$ cat src/rtl/spi_fsm.sv
// spi_fsm: SPI slave transaction controller behind the SCLK/CS conditioners and shift register.
// Latency: addrWe 1 clk after the last command posedge, srWe 2 clk after it (3 with READ_WAIT), dmWe 1 clk after the last data posedge.
// Backpressure: none; SCLK edges are consumed as they arrive and CS high aborts any frame.
//
// Ports:
//   clk          system clock, all state changes on posedge
//   reset        asynchronous active-high reset
//   sclkPosEdge  one-clk pulse per SCLK rising edge
//   sclkNegEdge  one-clk pulse per SCLK falling edge
//   chipSelect   conditioned CS, active low (1 = bus idle)
//   rwBit        shift-register parallelDataOut[0], 1 = read, 0 = write
//   addrWe       address-latch write enable, one-clk pulse
//   srWe         shift-register parallelLoad, one-clk pulse
//   dmWe         data-memory write enable, one-clk pulse
//   misoBufe     MISO tri-state enable, high through the read data phase
//
// Build option: define SPI_FSM_READ_WAIT_EN to insert one idle clk between the
// address latch and the shift-register load, for a registered data memory.
module spi_fsm #(
  parameter int CMD_BITS  = 8,
  parameter int DATA_BITS = 8,
  parameter int CNT_W     = 4
) (
  input  logic clk,
  input  logic reset,
  input  logic sclkPosEdge,
  input  logic sclkNegEdge,
  input  logic chipSelect,
  input  logic rwBit,
  output logic addrWe,
  output logic srWe,
  output logic dmWe,
  output logic misoBufe
);

  typedef enum logic [3:0] {
    IDLE        = 4'd0,
    GET_CMD     = 4'd1,
    LATCH_ADDR  = 4'd2,
    READ_WAIT   = 4'd3,
    READ_LOAD   = 4'd4,
    READ_SEND   = 4'd5,
    WRITE_GET   = 4'd6,
    WRITE_STORE = 4'd7,
    DONE        = 4'd8
  } state_t;

  localparam logic [CNT_W-1:0] CMD_LAST  = CNT_W'(CMD_BITS - 1);
  localparam logic [CNT_W-1:0] DATA_LAST = CNT_W'(DATA_BITS - 1);

  state_t           state_q, state_d;
  logic [CNT_W-1:0] cnt_q, cnt_d;
  logic             addr_we_q, sr_we_q, dm_we_q, miso_bufe_q;

  always_comb begin
    state_d = state_q;
    cnt_d   = cnt_q;
    // CS release aborts the frame and wins over any edge seen in the same clk.
    if (chipSelect && (state_q != IDLE)) begin
      state_d = IDLE;
      cnt_d   = '0;
    end else begin
      case (state_q)
        IDLE: begin
          if (!chipSelect) begin
            state_d = GET_CMD;
            cnt_d   = '0;
          end
        end
        GET_CMD: begin
          if (sclkPosEdge) begin
            cnt_d = cnt_q + 1'b1;
            if (cnt_q == CMD_LAST) state_d = LATCH_ADDR;
          end
        end
        LATCH_ADDR: begin
          // rwBit is the last command bit, settled in the shift register by now.
          if (rwBit) begin
`ifdef SPI_FSM_READ_WAIT_EN
            state_d = READ_WAIT;
`else
            state_d = READ_LOAD;
`endif
          end else begin
            state_d = WRITE_GET;
            cnt_d   = '0;
          end
        end
        READ_WAIT: state_d = READ_LOAD;
        READ_LOAD: begin
          state_d = READ_SEND;
          cnt_d   = '0;
        end
        READ_SEND: begin
          // Read data is shifted out on SCLK falling edges; rising edges are ignored here.
          if (sclkNegEdge) begin
            cnt_d = cnt_q + 1'b1;
            if (cnt_q == DATA_LAST) state_d = DONE;
          end
        end
        WRITE_GET: begin
          if (sclkPosEdge) begin
            cnt_d = cnt_q + 1'b1;
            if (cnt_q == DATA_LAST) state_d = WRITE_STORE;
          end
        end
        WRITE_STORE: state_d = DONE;
        DONE:        state_d = DONE;
        default: begin
          state_d = IDLE;
          cnt_d   = '0;
        end
      endcase
    end
  end

  // Outputs are decoded from the next state so each strobe is high in exactly
  // the clk cycles the registered state occupies.
  always_ff @(posedge clk or posedge reset) begin
    if (reset) begin
      state_q     <= IDLE;
      cnt_q       <= '0;
      addr_we_q   <= 1'b0;
      sr_we_q     <= 1'b0;
      dm_we_q     <= 1'b0;
      miso_bufe_q <= 1'b0;
    end else begin
      state_q     <= state_d;
      cnt_q       <= cnt_d;
      addr_we_q   <= (state_d == LATCH_ADDR);
      sr_we_q     <= (state_d == READ_LOAD);
      dm_we_q     <= (state_d == WRITE_STORE);
      miso_bufe_q <= (state_d == READ_SEND);
    end
  end

  assign addrWe   = addr_we_q;
  assign srWe     = sr_we_q;
  assign dmWe     = dm_we_q;
  assign misoBufe = miso_bufe_q;

endmodule

$ cat config.mk
export PLATFORM = asap7
export DESIGN_NAME = spi_fsm
export DESIGN_NICKNAME = d
export VERILOG_FILES = /design/src/rtl/spi_fsm.sv
export SDC_FILE = /design/constraint.sdc
export NUM_CORES = 1
export LEC_CHECK = 0
export BUFFER_PORTS_ARGS = -buffer_cell BUFx2_ASAP7_75t_R
export CORE_MARGIN = 1
export CORE_UTILIZATION = 30
export CORNER = WC
export DETAILED_ROUTE_END_ITERATION = 10
export GPL_ROUTABILITY_DRIVEN = 0
export PLACE_DENSITY = 0.45
export SETUP_SLACK_MARGIN = 5.0
export SLEW_MARGIN = 10
export SYNTH_ARGS = -nofsm -noshare
export SYNTH_HDL_FRONTEND = slang
export SYNTH_SLANG_ARGS = --single-unit
$ cat constraint.sdc
# times in ps, capacitances in fF
create_clock -name clk -period 678 [get_ports clk]
set_input_delay 203.4 -clock clk [delete_from_list [all_inputs] [get_ports clk]]
set_output_delay 203.4 -clock clk [all_outputs]
set_load 5 [all_outputs]
Word level (Yosys, flattened, before mapping)
Index checks and enable logic that the tools add are counted.
Word-level totals
  register bits: 12
  logic and storage cells: 48
  input bits: 6
Cells by class
  reduce and logical (&&, ||, !) cells: 7
  add/sub/neg operators: 1
  multiplexer cells: 16
  equality and inequality tests: 18
Operators by type and width (number)
  4-bit 2-to-1 mux: 13
  4-bit by 3-bit == test with 1-bit output, second input constant: 8
  4-bit case mux with 8 select lines: 1
  4-bit case mux with 5 select lines: 1
  4-bit by 2-bit == test with 1-bit output, second input constant: 3
  3-bit inequality test, second input constant: 3
  5-bit AND reduction: 1
  4-bit by 1-bit adder with 4-bit output, second input constant: 1
  4-bit by 1-bit == test with 1-bit output, second input constant: 1
  4-bit == test, second input constant: 1
  4-bit zero test: 1
  4-bit nonzero test: 1
  2-bit OR reduction: 2
  3-bit by 1-bit inequality test with 1-bit output, second input constant: 1
  3-bit OR reduction: 1
  2-bit 2-to-1 mux: 1
  2-bit by 1-bit inequality test with 1-bit output, second input constant: 1
  1-bit logical AND: 1

Depth between registers and ports, before layout
Gate-level depths: netlist of the first run.
  depth after elaboration: 6
  mapped depth: 7
  gate-level depth less buffers: 6

Worst setup path after synthesis of the first run
Ideal clock, no wire load.
  path type: input to register
  start point: input sclkNegEdge
  end point: register cnt_q[1]
  data arrival time: 453.6 ps
  path slack: 211.1 ps
  stages: 6
  buffers on the path: 1
  library setup time: 13.3 ps
  cells stage by stage: OR3x1 -> OA21x2 -> OA211x2 -> BUFx6f -> AND5x1 -> AO221x2
On the way
  word-level cells in the longest chain between the ends: 2
RTL lines
  start: declaration: line 27  | input logic sclkNegEdge,
  3-bit inequality test (no source line)
  5-bit AND reduction (no source line)
  end signal: assignment: line 129  | cnt_q <= cnt_d;
  end: declaration: line 52  | logic [CNT_W-1:0] cnt_q, cnt_d;
Every way passes these cells.
A chain may end at the register's enable or synchronous reset.

Worst setup path after layout of the first run
  start point: register state_q[2]
  end point: register cnt_q[1]
On the way
  word-level cells in the longest chain between the ends: 4
  elaborated cells on any way between the ends: 20
  those cells by class: eq/ne: 12; mux: 2; reduce/logical: 6
RTL lines
  start: declaration: line 51  | state_t state_q, state_d;
  start signal: assignment: line 128  | state_q <= state_d;
  4-bit == test, or another cell as far along: line 63  | case (state_q)
  3-bit OR reduction (no source line), or another cell as far along
  4-bit case mux with 5 select lines, or another cell as far along: line 63
  4-bit 2-to-1 mux / 5-bit AND reduction (equally long branches)
Parallel ways exist; a longest one is shown, timed or not.

==> impl_metrics.env, run 1 <==
export IMPL_layout_common_cells="15 x INVx1, 12 x DFFASRHQNx1, 12 x TIEHIx1, 12 x BUFx2"
export IMPL_clk_pin_slew_ps=35
export IMPL_num_rows=23
export IMPL_layout_commonest_cell="INVx1"
export IMPL_cp_data_arrival_time_ps=502
export IMPL_ios=10
export IMPL_crit_path_start_kind="register"
export IMPL_die_h_microns=8.48
export IMPL_routed_via_density=5.60
export IMPL_grt_max_degree=13
export IMPL_insertion_delay_ps=60
export IMPL_syn2layout_area_growth_pct=18.0
export IMPL_drt_initial_drc_count=5
export IMPL_maxSlewViolCount=0
export IMPL_grt_pass1_wl_microns=373
export IMPL_comb_power_share=0.380
export IMPL_use_m2=0.101
export IMPL_seq_area_sq_um=4.55
export IMPL_grt_util_m3=0.0760
export IMPL_overflow=0
export IMPL_setup_viol=0
export IMPL_slew_headroom=0.426
export IMPL_synthFlopType="DFFASRHQNx1"
export IMPL_seqPwrFrac=0.339
export IMPL_drc=0
export IMPL_syn_area_sq_um=12.6
export IMPL_fmax_mhz=2140
export IMPL_required_ps=711
export IMPL_cts_root_buf="BUFx2"
export IMPL_netlist_instances=96
export IMPL_syn_avg_cell_area_sq_um=0.131
export IMPL_clock_sinks=12
export IMPL_p_per_area_nw_per_um2=3060
export IMPL_routedWlPerCell_microns=1.40
export IMPL_cts_setup_buffers=0
export IMPL_cts_made_buffers=3
export IMPL_fin_crit_sh=0.691
export IMPL_drive_gt1_frac=0.261
export IMPL_cts_htree_levels=1
export IMPL_cts_tree="done"
export IMPL_multi_input_area_sq_um=6.77
export IMPL_critical_path_class="register to register"
export IMPL_grt_total_usage=0.0429
export IMPL_p_leak_nw=143
export IMPL_power_internal_uw=27.0
export IMPL_drv_cap=0
export IMPL_design_die_area_sq_um=72.0
export IMPL_fillerInstances=214
export IMPL_drt_total_wl_microns=226
export IMPL_cp_max_fo=12
export IMPL_firstDrtPassIters=2
export IMPL_peakVddDrop_uv=670
export IMPL_synth_cell_types=28
export IMPL_switchingPower_uw=18.4
export IMPL_clockBufferDepth=2
export IMPL_start_util=0.316
export IMPL_crit_path_end_kind="register"
export IMPL_final_setup_tns_ps=0
export IMPL_switching_share=0.404
export IMPL_period_needed_ps=468
export IMPL_tightest_slew_ps=184
export IMPL_rsz0062_at_grt="false"
export IMPL_status="finished, final reports clean"
export IMPL_hold_class="register to register"
export IMPL_power_frac_clock=0.282
export IMPL_fin_nets=122
export IMPL_port_buffers=9
export IMPL_die_x_microns=8.48
export IMPL_core_area_sq_um=39.9
export IMPL_dp_hpwl_microns=176
export IMPL_cts_resized=0
export IMPL_grtUsagem4=0.0101
export IMPL_ys_async_sr_fraction=1.00
export IMPL_cts_hold_buffers=0
export IMPL_fin_total_pwr_uw=45.6
export IMPL_grt_busiest_layer="M2"
export IMPL_postRouteAntennaNets=0
export IMPL_grt_pass1_vias=788
export IMPL_yosysSeqAreaShare=0.361
export IMPL_synth_seq_cells=12
export IMPL_n_antenna_cell=0
export IMPL_skew_ps=3.93
export IMPL_timing_hold_violations_final=0
export IMPL_ys_warn_count=1
export IMPL_vias=901
[power by group through the flow]
stage	clock network (mW)	registers (mW)	logic, mW
finish	0.0128	0.0154	0.0173
CTS	0.0132	0.0155	0.0173
detailed placement	0	0.0158	0.0173
global placement	0	0.0159	0.0172
floorplan	0	0.0135	0.0178
global route	0.0138	0.0157	0.0185
[Yosys cell counts (all sizes together), types with 2 or more instances]
master,number,area (sq um)
AND2,7,0.612
AND3,7,0.612
AND4,6,0.627
AND5,3,0.350
AO21,4,0.350
AO221,2,0.306
AOI21,2,0.233
AOI211,3,0.525
BUF,5,0.598
DFFASRHQN,12,4.55
INV,15,0.656
NAND2,7,0.671
NOR2,5,0.437
OA21,3,0.306
OA211,2,0.233
OAI21,3,0.350
OAI22,2,0.292
OR3,3,0.262
[final timing paths]
| check | startpoint | endpoint | slack (ps) | depth (start not counted) |
|---|---|---|---|---|
| max | state_q[2] | cnt_q[1] | 210 | 5 |
| max in group asynchronous | reset | addrWe | 464 | 2 |
| min reg2reg | cnt_q[3] | cnt_q[3] | 131 | 2 |
| max reg2reg | state_q[2] | cnt_q[1] | 210 | 5 |
| min | cnt_q[3] | cnt_q[3] | 131 | 2 |
| min in group asynchronous | reset | cnt_q[3] | 177 | 2 |
[critical path, cell delays in order (launching register included)]
cell and delay (ps):
DFFASRHQNx1 165, INVx1 62, AND3x1 57, OA211x2 59
AND5x1 64, AO221x2 33
[final cells by class]
type                    count  area share
repair buffers              9      0.0441
clock buffers               4      0.0264
inverters                  15      0.0441
multi-input cells          63       0.454
flip-flops and latches     12       0.306
tie cells                  12      0.0353
well taps                  46      0.0901
[metal layers]
layer,share of wire,wire [microns]
M3,0.47,106
M5,0.040,9
M7,0,0
M6,0,0
M2,0.42,96
M4,0.062,14
[registers in the layout (all words and copies together), names as in the netlist]
name and count:
addrWe 1, cnt_q 4, dmWe 1, misoBufe 1
srWe 1, state_q 4
[cell families (layout without fill, tap and decap cells)]
family          Yosys count  after routing  synth area share
compound gates           23             23             0.234
buf+inv                  20             28            0.0994
flops                    12             12             0.361
other cells               1             12           0.00347
simple gates             40             40             0.303
[stage by stage]
step / setup WS, ps / instances / area [sq um] / hold WS, ps / util
final: 210 / 161 / 14.9 / 131 / 0.373
after global routing: 193 / 161 / 14.9 / 139 / 0.373
after CTS: 208 / 161 / 14.9 / 132 / 0.373
after detailed placement: 184 / 157 / 14.5 / 130 / 0.363
after global placement: 186 / 157 / 14.5 / 131 / 0.363
after floorplan: 211 / 107 / 13.1 / 122 / -
Power figures use the tool's default switching activity.
==> run 2, diff against run 1 <==
==> constraint.sdc (replaced) <==
# times in ps, capacitances in fF
create_clock -name clk -period 457 [get_ports clk]
set_input_delay 137.1 -clock clk [delete_from_list [all_inputs] [get_ports clk]]
set_output_delay 137.1 -clock clk [all_outputs]
set_load 5 [all_outputs]
==> run 2 against run 1 <==
  * Die area unchanged
  * Core utilization increased by 1.1 points
  * Routed wire length increased by 5.8%
  * Critical path type unchanged
==> impl_metrics.env, run 2 (synthesis gave the netlist of run 1 again) <==
export IMPL_fin_total_pwr_uw=68.9
export IMPL_timing_rr_end="cnt_q[1]"
export IMPL_fmax_mhz=2370
export IMPL_crit_path_start_kind="register"
export IMPL_cts_tree="done"
export IMPL_rrSetupSlack_ps=35
export IMPL_maxSlewViolCount=0
export IMPL_final_setup_tns_ps=0
export IMPL_timing_rr_start="state_q[1]"
export IMPL_drt_initial_drc_count=24
export IMPL_core_area_sq_um=39.9
export IMPL_fin_nets=128
export IMPL_required_ps=490
export IMPL_period_needed_ps=422
export IMPL_cp_data_arrival_time_ps=455
export IMPL_routedWlPerCell_microns=1.43
export IMPL_cp_max_fo=7
export IMPL_n_antenna_cell=0
export IMPL_p_per_area_nw_per_um2=4490
export IMPL_firstDrtPassIters=2
export IMPL_vias=935
export IMPL_setup_viol=0
export IMPL_port_buffers=9
export IMPL_syn2layout_area_growth_pct=21.5
export IMPL_die_x_microns=8.48
export IMPL_grt_total_usage=0.0462
export IMPL_critical_path_class="register to register"
export IMPL_rsz0062_at_grt="false"
export IMPL_fin_crit_sh=0.923
export IMPL_grt_pass1_wl_microns=399
export IMPL_ios=10
export IMPL_grt_max_degree=13
export IMPL_layout_common_cells="18 x BUFx2, 15 x INVx1, 12 x DFFASRHQNx1, 12 x TIEHIx1"
export IMPL_routed_via_density=5.60
export IMPL_clk_pin_slew_ps=36
export IMPL_postLayoutCellArea_sq_um=15.3
export IMPL_cts_root_buf="BUFx2"
export IMPL_drc=0
export IMPL_skew_ps=4.23
export IMPL_clockBufferDepth=2
export IMPL_status="finished, final reports clean"
export IMPL_cts_made_buffers=3
export IMPL_hold_class="input port to async pin"
export IMPL_drv_cap=0
export IMPL_postRouteAntennaNets=0
export IMPL_cts_setup_buffers=0
export IMPL_drt_total_wl_microns=239
export IMPL_num_rows=23
export IMPL_die_h_microns=8.48
export IMPL_clock_sinks=12
export IMPL_peakVddDrop_uv=1080
export IMPL_crit_path_end_kind="register"
export IMPL_cts_hold_buffers=0
export IMPL_insertion_delay_ps=60
export IMPL_overflow=0
export IMPL_dp_hpwl_microns=190
export IMPL_fin_util=0.384
export IMPL_grt_pass1_vias=868
export IMPL_timing_hold_violations_final=0
export IMPL_layout_commonest_cell="BUFx2"
export IMPL_slew_headroom=0.481
export IMPL_place_area_sq_um=14.9
export IMPL_reg2reg_depth=5
export IMPL_holdWs_ps=112
export IMPL_design_die_area_sq_um=72.0
export IMPL_start_util=0.316
export IMPL_drive_gt1_frac=0.298
export IMPL_cts_htree_levels=1
export IMPL_tightest_slew_ps=166
export IMPL_p_leak_nw=152
export IMPL_reg_top3="cnt_q x4, state_q x4"
export IMPL_cts_resized=0
run 2: cell types whose count changed in the layout (fill, tap and decap cells not counted), sizes merged:
| cell | delta |
|---|---|
| BUF | +6 |
run 2: worst max-delay path by stage:
stage / start / end / cells past startpoint
2_1_floorplan: state_q[2] / cnt_q[1] / 6
3_3_place_gp: sclkNegEdge / cnt_q[1] / 6
3_5_place_dp: sclkNegEdge / cnt_q[1] / 6
4_1_cts: state_q[1] / cnt_q[1] / 5
5_1_grt: state_q[1] / cnt_q[1] / 5
6_report: state_q[1] / cnt_q[1] / 5
run 2: layout make-up:
cell class | count | area [sq um]
clock buffers | 4 | 0.394
fillers | 205 | 24.6
inverters | 15 | 0.656
multi-input cells | 63 | 6.77
flip-flops and latches | 12 | 4.55
well taps | 46 | 1.34
tie cells | 12 | 0.525
repair buffers | 15 | 1.09
run 2: per-stage QoR:
step | std cells | setup slack [ps]
3_5_place_dp | 163 | 31.7
6_report | 167 | 35.2
4_1_cts | 167 | 37.5
3_3_place_gp | 163 | 32.6
5_1_grt | 167 | 23.6
2_1_floorplan | 107 | 38.9
run 2: power by group:
part | leakage [nW] | internal [mW] | total (mW) | switching (mW)
Clock | 6.13 | 0.0110 | 0.0191 | 0.00809
Sequential | 22.4 | 0.0177 | 0.0201 | 0.00233
Combinational | 123 | 0.0121 | 0.0297 | 0.0175
Total | 152 | 0.0408 | 0.0689 | 0.0279
run 2: worst max-delay path, cell delays in order, from the launching register on:
cell,delay (ps)
DFFASRHQNx1,128
INVx1,54
AND3x1,56
OA211x2,58
AND5x1,64
AO221x2,33
run 2: metal layers:
layer	GRT usage	vias to the layer above	routed length [microns]
M2	0.108	527	104
M6	0	0	0
M1	-	373	-
M4	0.0101	8	13
M7	0	-	0
M5	0.0263	0	10
M3	0.0829	27	110
